[config.mk]
export PLATFORM = ihp-sg13g2
export DESIGN_NAME = sync_mod_counter
export DESIGN_NICKNAME = d
export VERILOG_FILES = /design/src/rtl/sync_mod_counter.sv
export SDC_FILE = /design/constraint.sdc
export NUM_CORES = 1
export LEC_CHECK = 0
export CAP_MARGIN = 0
export CORE_AREA = 20 20 83 86
export DETAILED_ROUTE_END_ITERATION = 10
export DIE_AREA = 0 0 103 106
export DONT_BUFFER_PORTS = 1
export GPL_TIMING_DRIVEN = 0
export HOLD_SLACK_MARGIN = 0.15
export PLACE_DENSITY = 0.36
export SETUP_SLACK_MARGIN = 0.5
export SLEW_MARGIN = 0
export SYNTH_ARGS = -nofsm -noshare
export SYNTH_HDL_FRONTEND = slang
export SYNTH_SLANG_ARGS = --single-unit
[constraint.sdc]
create_clock -name clk -period 1.5 [get_ports clk]
set_clock_uncertainty 0.2 [all_clocks]
set_input_delay 0.45 -clock clk [delete_from_list [all_inputs] [get_ports clk]]
set_output_delay 0.45 -clock clk [all_outputs]
set_load 0.05 [all_outputs]
[src/rtl/sync_mod_counter.sv]
// sync_mod_counter
// Parametrised synchronous modulo-N up/down counter with parallel load,
// cascade carry chain, optional saturation, registered Gray output and a
// sticky overflow flag. Chain instances by wiring cout of the lower digit
// into cin of the next digit up.
module sync_mod_counter #(
    parameter int WIDTH    = 4,
    parameter int MODULUS  = 16,
    parameter bit SATURATE = 1'b0
) (
    input  logic             clk,
    input  logic             rst_n,
    input  logic             en,
    input  logic             cin,
    input  logic             up_dn,
    input  logic             load,
    input  logic [WIDTH-1:0] load_val,
    output logic [WIDTH-1:0] count,
    output logic [WIDTH-1:0] gray,
    output logic             tc,
    output logic             cout,
    output logic             ovf
);

    // Highest legal count value, and the modulus in one extra bit so that
    // MODULUS == 2^WIDTH is representable and the load clamp never fires.
    localparam logic [WIDTH-1:0] MAXCOUNT = WIDTH'(MODULUS - 1);
    localparam logic [WIDTH:0]   MODWIDE  = (WIDTH+1)'(MODULUS);

    logic             step;
    logic             atTop;
    logic             atBottom;
    logic [WIDTH-1:0] loadTarget;
    logic [WIDTH-1:0] nextCount;
    logic             nextOvf;

    // Boundary detection and the cascade qualifier. A stage only advances
    // when both its own enable and the carry from the stage below are high.
    always_comb begin
        step     = en & cin;
        atTop    = (count == MAXCOUNT);
        atBottom = (count == '0);
    end

    // Terminal count follows the current direction with no registered copy
    // of up_dn. The carry-out is suppressed during a load because a load
    // never produces a wrap, so the next stage must not advance with it.
    always_comb begin
        tc   = up_dn ? atTop : atBottom;
        cout = tc & en & cin & ~load;
    end

    // Load values at or beyond the modulus clamp to the top of the range.
    // load_val is only consumed inside the load branch of the next-state
    // logic, so an unknown load_val cannot leak into the count otherwise.
    always_comb begin
        loadTarget = load_val;
        if ({1'b0, load_val} >= MODWIDE) begin
            loadTarget = MAXCOUNT;
        end
    end

    // Next-state count and overflow. Load beats stepping; stepping at a
    // bound either wraps or holds depending on SATURATE, and in both cases
    // sets the sticky overflow flag, which only load or reset can clear.
    always_comb begin
        nextCount = count;
        nextOvf   = ovf;
        if (load) begin
            nextCount = loadTarget;
            nextOvf   = 1'b0;
        end else if (step) begin
            if (up_dn) begin
                if (atTop) begin
                    nextOvf   = 1'b1;
                    nextCount = SATURATE ? count : '0;
                end else begin
                    nextCount = count + 1'b1;
                end
            end else begin
                if (atBottom) begin
                    nextOvf   = 1'b1;
                    nextCount = SATURATE ? count : MAXCOUNT;
                end else begin
                    nextCount = count - 1'b1;
                end
            end
        end
    end

    // State register with synchronous active-low reset. Gray is encoded
    // from the next-state count so it changes on the same edge as count,
    // keeping gray == count ^ (count >> 1) true in every cycle.
    always_ff @(posedge clk) begin
        if (!rst_n) begin
            count <= '0;
            gray  <= '0;
            ovf   <= 1'b0;
        end else begin
            count <= nextCount;
            gray  <= nextCount ^ (nextCount >> 1);
            ovf   <= nextOvf;
        end
    end

endmodule
==> results of run 1 <==
## stage by stage
stage               hold slack, ps  TNS, ps   util
floorplan                      220    -1050      -
global placement               242    -1360  0.241
detailed placement             247    -1370  0.243
CTS                            178    -1420  0.258
global route                   173    -1520  0.260
finish                         185    -1200  0.260
## layout make-up
type	count	share of cell area
Sequential cell	8	0.414
Buffer	2	0.0481
Timing Repair Buffer	4	0.0333
Multi-Input combinational cell	36	0.407
Clock buffer	3	0.0277
Inverter	2	0.0111
Tie cell	8	0.0591
## cell families after synthesis
logic type,share of synthesized area
buf+inv,0.0503
compound gates,0.0722
mux,0.0219
flops,0.473
simple gates,0.234
xor+xnor,0.140
other cells,0.00875
## worst max-delay path by stage
stage                 to  cells after the start  startpoint
finish              cout                      4    count[0]
floorplan           cout                      4       up_dn
detailed placement  cout                      4       up_dn
global placement    cout                      4       up_dn
global route        cout                      4    count[0]
CTS                 cout                      4    count[0]
## repair_timing
| action | CTS | global route |
|---|---|---|
| endpoints found under the setup margin | 19 | 19 |
| setup buffers | 2 | 1 |
| gates resized for setup | 7 | 1 |
| pin swaps | 10 | 6 |
## registers in the layout, indices dropped and copies added, names as in the netlist
name,flops
gray,3
ovf,1
count,4
## cells in the mapped netlist
cell,count,area (um2)
buf_1,1,7.26
tiehi,1,7.26
xor2_1,3,43.5
and2_1,4,36.3
or3_1,1,12.7
nor2b_1,1,9.07
inv_1,2,10.9
nand4_1,1,10.9
or4_1,1,14.5
nand2_1,3,21.8
buf_8,1,23.6
o21ai_1,4,36.3
xnor2_1,5,72.6
nand3_1,1,9.07
mux2_1,1,18.1
nand2b_2,1,14.5
nand2b_1,1,9.07
nand2_2,1,10.9
dfrbpq_1,8,392
nor2_1,5,36.3
nor3_1,1,9.07
a21oi_1,1,9.07
a21oi_2,1,14.5
## layout by cell type, fill, tap and decap left out, drive strengths merged
| master | count |
|---|---|
| buf | 9 |
| dfrbpq | 8 |
| tiehi | 8 |
| xnor2 | 5 |
| nor2 | 5 |
| o21ai | 4 |
| and2 | 4 |
| nand2 | 4 |
| xor2 | 3 |
| inv | 2 |
| a21oi | 2 |
| nand2b | 2 |
| nand4 | 1 |
| or4 | 1 |
| nor2b | 1 |
| nor3 | 1 |
| nand3 | 1 |
| or3 | 1 |
| mux2 | 1 |
## per-layer routing
layer   GRT usage  wire (um)
Metal4          0          0
Metal3     0.0415        799
Metal5          0          0
Metal2     0.0520        866
## power by group through the flow
stage | Clock (mW) | Sequential, mW | Combinational, mW
after global placement | 0 | 0.354 | 0.0614
after global routing | 0.0954 | 0.355 | 0.0711
final | 0.0838 | 0.353 | 0.0642
after CTS | 0.0912 | 0.353 | 0.0654
after detailed placement | 0 | 0.354 | 0.0623
after floorplan | 0 | 0.350 | 0.0543
==> impl_metrics.json, run 1 <==
{
  "status": "complete, but fails checks",
  "violations": "setup timing",
  "r2r_slack_ps": -210,
  "fanout_violations": 0,
  "dpl-instance-area_um2": 916,
  "fillers": 276,
  "r2r.worst_path.cells": 6,
  "vias_per_cell": 4.86,
  "worstPathCellList": "nand4_1, o21ai_1, nand2b_2, nor2_2",
  "min-delay-start": "rst_n",
  "netSwitchingFraction": 0.231,
  "core_um2": 3770,
  "fmaxAchievable_ghz": 0.457,
  "syn_area_per_cell_um2": 16.9,
  "crit_fanout": 7,
  "r2r-end": "ovf",
  "power-per-cell-area_nw_per_um2": 511,
  "grt_pass1_wl_mm": 2.51,
  "worst-path-buf-inv": 0,
  "total_power_uw": 501,
  "drive_gt1_frac": 0.333,
  "syn2layout_area_growth_pct": 18.4,
  "gp_congestion": 0.494,
  "globalRouteOverflowTotal": 0,
  "ant_nets": 0,
  "die_h_um": 106,
  "drv_slew": 0,
  "ys_seq_elements": 8,
  "rsz0062_at_grt": "true",
  "cts_buffer_depth": 2,
  "dpl_worst_slack_ps": -719,
  "path_delay_family": "simple AND/OR/NAND/NOR gates",
  "power.switching_uw": 116,
  "worstPathRequired_ps": 850,
  "hp-class": "input pin to register",
  "p_int_uw": 385,
  "hpwl_mm": 1.43,
  "cpPeakStageDelay_ps": 520,
  "dr.pass1.iters": 2,
  "die_w_um": 103,
  "finalCritPeriodShare": 1.46,
  "drc_errors": 0,
  "synth_area_um2": 829,
  "ir_drop_mv": 2.74,
  "cts_tree": "done",
  "root_buffer": "buf_2",
  "ys_warn_count": 1,
  "cts_buffers": 3,
  "fin_crit_ps": 2190,
  "wl_per_cell_um": 26.4,
  "start_util": 0.220,
  "final-hold-violation-count": 0,
  "antennaDiodeCount": 0,
  "ioPinCount": 21,
  "cts.sinks": 8,
  "stdcell_area_um2": 982,
  "p_clk_frac": 0.167,
  "critical_path_class": "register to output pin",
  "tightest_slew_ps": 594,
  "seqCellArea_um2": 406,
  "htree_levels": 1,
  "timing.rr.start": "count[0]",
  "tap-cell-count": 0,
  "grt_max_degree": 9,
  "combPwrFrac": 0.128,
  "cp_data_arrival_time_ps": 1540,
  "final_cells": 63,
  "slew_headroom": 0.763,
  "p_leak_nw": 175,
  "cp-start-kind": "register",
  "worstSkewPairLatency_ps": 150,
  "grt_pass1_vias": 366,
  "grtUsageTotal": 0.0230,
  "clk_pin_slew_ps": 50,
  "multi_input_area_um2": 399,
  "fin_nets": 75,
  "antenna_found_initial": 0,
  "finalSetupViolations": 3,
  "critPathSlowestCell": "o21ai_1",
  "postCtsHoldBufs": 0,
  "dp.cells": 57,
  "cp-end-kind": "output pin",
  "synth_seq_area_share": 0.473,
  "synth_cell_types": 23,
  "cap_violations": 0,
  "num_vias": 306,
  "placementRows": 16,
  "drt_iter0_markers": 18,
  "portBuffers": 0,
  "die_area_um2": 10900,
  "worst_slack_ps": -687,
  "pwr-share-seq": 0.705,
  "hold-path-endpoint": "count[1]",
  "wl_mm": 1.67,
  "hold_depth": 1,
  "netlist_instances": 49
}
No activity file was read; power rests on OpenSTA's default activity.
==> run 2: changes to the inputs <==
--- a/config.mk
+++ b/config.mk
@@ -7,3 +7,2 @@
 export LEC_CHECK = 0
-export CAP_MARGIN = 0
 export CORE_AREA = 20 20 83 86
--- a/constraint.sdc
+++ b/constraint.sdc
@@ -4,2 +4,2 @@
 set_output_delay 0.45 -clock clk [all_outputs]
-set_load 0.05 [all_outputs]
+set_load 0.1 [all_outputs]
==> run 2 against run 1 <==
Effect of this change: non-clock buffer count rose by 1; cell count up 1.6%; sequential share of layout area decreased by 1.2 points; the flow still finishes with violations (setup timing); flip-flop and latch count is the same; critical path depth unchanged; critical endpoint unchanged; first-iteration DRC count rose by 67%.
==> impl_metrics.json, run 2 (synthesis results as in run 1) <==
{
  "status": "complete, but fails checks",
  "violations": "setup timing",
  "root_buffer": "buf_2",
  "finalCritPeriodShare": 1.87,
  "fillers": 275,
  "ir_drop_mv": 2.45,
  "portBuffers": 0,
  "start_util": 0.220,
  "timing.rr.start": "count[0]",
  "drc_errors": 0,
  "hpwl_mm": 1.47,
  "crit_fanout": 7,
  "postLayoutCoreUtil": 0.268,
  "p_leak_nw": 174,
  "drt_iter0_markers": 30,
  "rsz0062_at_grt": "true",
  "ant_nets": 0,
  "die_area_um2": 10900,
  "drv_slew": 0,
  "fin_nets": 76,
  "wl_mm": 1.75,
  "cp_data_arrival_time_ps": 2150,
  "cts_buffer_depth": 2,
  "htree_levels": 1,
  "drive_gt1_frac": 0.328,
  "wl_per_cell_um": 27.3,
  "tightest_slew_ps": 1070,
  "layout_common_cells": "dfrbpq_2, tiehi, xnor2_1, buf_2",
  "core_um2": 3770,
  "fanout_violations": 0,
  "crit_start": "count[0]",
  "fin_crit_ps": 2800,
  "tns_ps": -2710,
  "final-hold-violation-count": 0,
  "grtUsagemetal2": 0.0639,
  "antennaDiodeCount": 0,
  "slew_headroom": 0.572,
  "grtUsageTotal": 0.0245,
  "dr.pass1.iters": 2,
  "grt.busiest_layer": "Metal2",
  "largest-register": "count",
  "reg.largest.list": "count (4), gray (3), ovf (1)",
  "power-per-cell-area_nw_per_um2": 542,
  "grt_pass1_vias": 326,
  "cpPeakStageDelay_ps": 860,
  "cts.sinks": 8,
  "cts_tree": "done",
  "grtUsagemetal4": 0,
  "use_metal3": 0.0379,
  "globalRouteOverflowTotal": 0,
  "finalSetupViolations": 3,
  "worstSkewPairLatency_ps": 150,
  "cp-start-kind": "register",
  "cap_violations": 0,
  "cts_buffers": 3,
  "fmaxAchievable_ghz": 0.357,
  "grt_pass1_wl_mm": 2.53,
  "worstPathCellList": "nand4_1, o21ai_1, nand2b_2, nor2_2",
  "hp-class": "input pin to register",
  "clk_pin_slew_ps": 50,
  "worst_slack_ps": -1300,
  "min-delay-start": "rst_n",
  "largest_reg_flops": 4,
  "antenna_found_initial": 0,
  "cp-end-kind": "output pin",
  "placementRows": 16,
  "worstPathRequired_ps": 850,
  "critical_path_class": "register to output pin",
  "grt_max_degree": 9,
  "die_w_um": 103,
  "num_vias": 297,
  "tap-cell-count": 0,
  "critPathSlowestCell": "o21ai_1",
  "vias_per_cell": 4.64,
  "syn2layout_area_growth_pct": 21.9,
  "ioPinCount": 21,
  "dpl_worst_slack_ps": -1250,
  "die_h_um": 106,
  "gp_congestion": 0.476
}
==> run 2: cell count changes in the layout (fill, tap and decap cells not counted) <==
cell,previous run,this run
buf_1,2,3
buf_16,0,1
buf_8,2,1
==> run 2: path summary, 6_finish.rpt <==
check	to	slack, ps	cells after the start
setup / recovery	cout	-1300	4
hold reg to reg	ovf	260	2
setup reg to reg	ovf	-680	6
hold / removal	count[0]	180	1
==> run 2: final cells by class <==
class	count	area (um2)	share of cell area
timing repair buffer	5	39.9	0.0395
clock buffer	3	27.2	0.0269
inverter	2	10.9	0.0108
buffer	2	68.9	0.0682
multi-input combinational	36	399	0.395
tie	8	58.1	0.0575
sequential	8	406	0.402
==> run 2: power breakdown <==
part	switching (mW)	total, mW	internal, mW
clock network	0.0450	0.0847	0.0395
registers	0.0707	0.385	0.315
logic	0.0425	0.0774	0.0349
total	0.158	0.547	0.389
==> run 2: critical path: cells and delay by family (launching register included) <==
kind | cells | cell delay, ps
compound gates | 1 | 860
simple gates | 3 | 760
flops | 1 | 370
==> run 2: metal layers <==
metal	share of wire	vias to the layer above	wire length, um
Metal3	0.39	2	677
Metal5	0	-	0
Metal2	0.60	109	1050
Metal4	0.0074	0	13
Metal1	-	186	-
==> run 2: metrics by stage <==
stage | cells | power [mW] | instance area, um2 | hold WS [ps]
after global routing | 64 | 0.571 | 1010 | 164
after CTS | 64 | 0.557 | 1010 | 172
after detailed placement | 57 | 0.465 | 949 | 252
final | 64 | 0.547 | 1010 | 180
after floorplan | 56 | 0.452 | 942 | 238
after global placement | 56 | 0.464 | 942 | 250
==> run 2: what timing repair did <==
item / 4_1_cts / 5_1_grt
setup buffers: 4 / 0
endpoints found under the setup margin: 19 / 19
gates resized for setup: 2 / 0
hold buffers: 0 / 0
pin swaps: 11 / 7
gates cloned: 0 / 0
==> run 3: changes to the inputs <==
SKIP_CTS_REPAIR_TIMING = 1   (was not set)
==> run 3 against run 2 <==
Effect of this change: worst setup slack got worse by 66 ps; combinational power down 2%; the flow still finishes with violations (setup timing); critical path depth unchanged; hold slack barely moved; critical endpoint unchanged; highest routed layer unchanged.
==> impl_metrics.json, run 3 (synthesis results as in run 1) <==
{
  "die_h_um": 106,
  "worstSkewPairLatency_ps": 150,
  "tap-cell-count": 0,
  "ir_drop_mv": 3.03,
  "cts_buffer_depth": 2,
  "start_util": 0.220,
  "cp_data_arrival_time_ps": 2220,
  "drt_iter0_markers": 18,
  "use_metal3": 0.0379,
  "p_clk_frac": 0.155,
  "crit_start": "count[0]",
  "core_um2": 3770,
  "ioPinCount": 21,
  "finalSetupViolations": 3,
  "globalRouteOverflowTotal": 0,
  "cts.sinks": 8,
  "num_vias": 292,
  "clk_pin_slew_ps": 50,
  "pwr-share-seq": 0.706,
  "p_leak_nw": 176,
  "wl_mm": 1.72,
  "drc_errors": 0,
  "ant_nets": 0,
  "gp_congestion": 0.476,
  "reg.largest.list": "count (4), gray (3), ovf (1)",
  "status": "complete, but fails checks",
  "layout_common_cells": "dfrbpq_2, tiehi, xnor2_1, buf_2",
  "worstPathRequired_ps": 850,
  "slew_headroom": 0.572,
  "largest_reg_flops": 4,
  "hp-class": "input pin to register",
  "min-delay-start": "rst_n",
  "cp-start-kind": "register",
  "final-hold-violation-count": 0,
  "critical_path_class": "register to output pin",
  "final_cells": 62,
  "cp-end-kind": "output pin",
  "grt_pass1_wl_mm": 2.54,
  "rsz0062_at_grt": "true",
  "antennaDiodeCount": 0,
  "antenna_found_initial": 0,
  "drv_slew": 0,
  "portBuffers": 0,
  "power.switching_uw": 157,
  "cap_violations": 0,
  "syn2layout_area_growth_pct": 20.1,
  "netSwitchingFraction": 0.288,
  "grt_pass1_vias": 332,
  "die_area_um2": 10900,
  "p_int_uw": 388,
  "combPwrFrac": 0.139,
  "grt_max_degree": 9,
  "tightest_slew_ps": 1070,
  "metal3WireLength_um": 666,
  "crit_fanout": 7,
  "fanout_violations": 0,
  "violations": "setup timing",
  "routedLengthmetal2_mm": 1.04,
  "fin_crit_ps": 2870,
  "fin_hold_ws_ps": 180,
  "dr.pass1.iters": 2,
  "wl_per_cell_um": 27.8,
  "cts_buffers": 3,
  "fin_nets": 74,
  "root_buffer": "buf_2",
  "dp.cells": 57,
  "power-per-cell-area_nw_per_um2": 548,
  "htree_levels": 1,
  "fmaxAchievable_ghz": 0.349,
  "timing.rr.start": "count[0]",
  "drive_gt1_frac": 0.339,
  "hpwl_mm": 1.47,
  "vias_per_cell": 4.71,
  "die_w_um": 103,
  "worst_slack_ps": -1370,
  "wl_metal4_um": 13,
  "grt.busiest_layer": "Metal2",
  "cts_tree": "done",
  "grtUsagemetal2": 0.0634,
  "grtUsageTotal": 0.0244,
  "placementRows": 16,
  "finalCritPeriodShare": 1.91,
  "largest-register": "count",
  "grtUsagemetal4": 0
}
-- run 3: cell types whose count changed in the layout (fill, tap and decap cells not counted), sizes merged --
| cell | delta |
|---|---|
| buf | -2 |
-- run 3: worst paths after layout --
kind	endpoint	slack [ps]	cells past startpoint
worst max register to register	ovf	-750	6
worst min register to register	ovf	260	2
worst max-delay path	cout	-1370	4
worst min-delay path	count[0]	180	1
-- run 3: final cells by class --
type                    instances  area, um2
repair buffers                  3       25.4
flip-flops and latches          8        406
clock buffers                   3       27.2
plain buffers                   2       68.9
tie cells                       8       58.1
multi-input cells              36        399
inverters                       2       10.9
fillers                       272       2780
-- run 3: power groups by stage --
stage	Clock [mW]	Sequential, mW	Combinational (mW)
6_report	0.0846	0.385	0.0758
5_1_grt	0.0991	0.388	0.0830
3_3_place_gp	0	0.391	0.0730
2_1_floorplan	0	0.386	0.0661
3_5_place_dp	0	0.391	0.0738
4_1_cts	0.0922	0.386	0.0741
-- run 3: critical path: stages (launching register included) --
cell	delay, ps
dfrbpq_2	370
nand4_1	240
o21ai_1	890
nand2b_2	180
nor2_2	390
-- run 3: stage by stage --
stage,TNS [ps],setup slack [ps],util,cell area (um2),power (mW)
floorplan,-2330,-1130,-,942,0.452
global placement,-2610,-1240,0.250,942,0.464
detailed placement,-2620,-1250,0.251,949,0.465
CTS,-2960,-1420,0.259,976,0.553
global route,-3120,-1450,0.264,996,0.570
finish,-2910,-1370,0.264,996,0.546
-- run 3: layer usage --
metal	part of all wire	up-vias
Metal1	-	182
Metal2	0.61	108
Metal3	0.39	2
Metal4	0.0075	0
Metal5	0	-
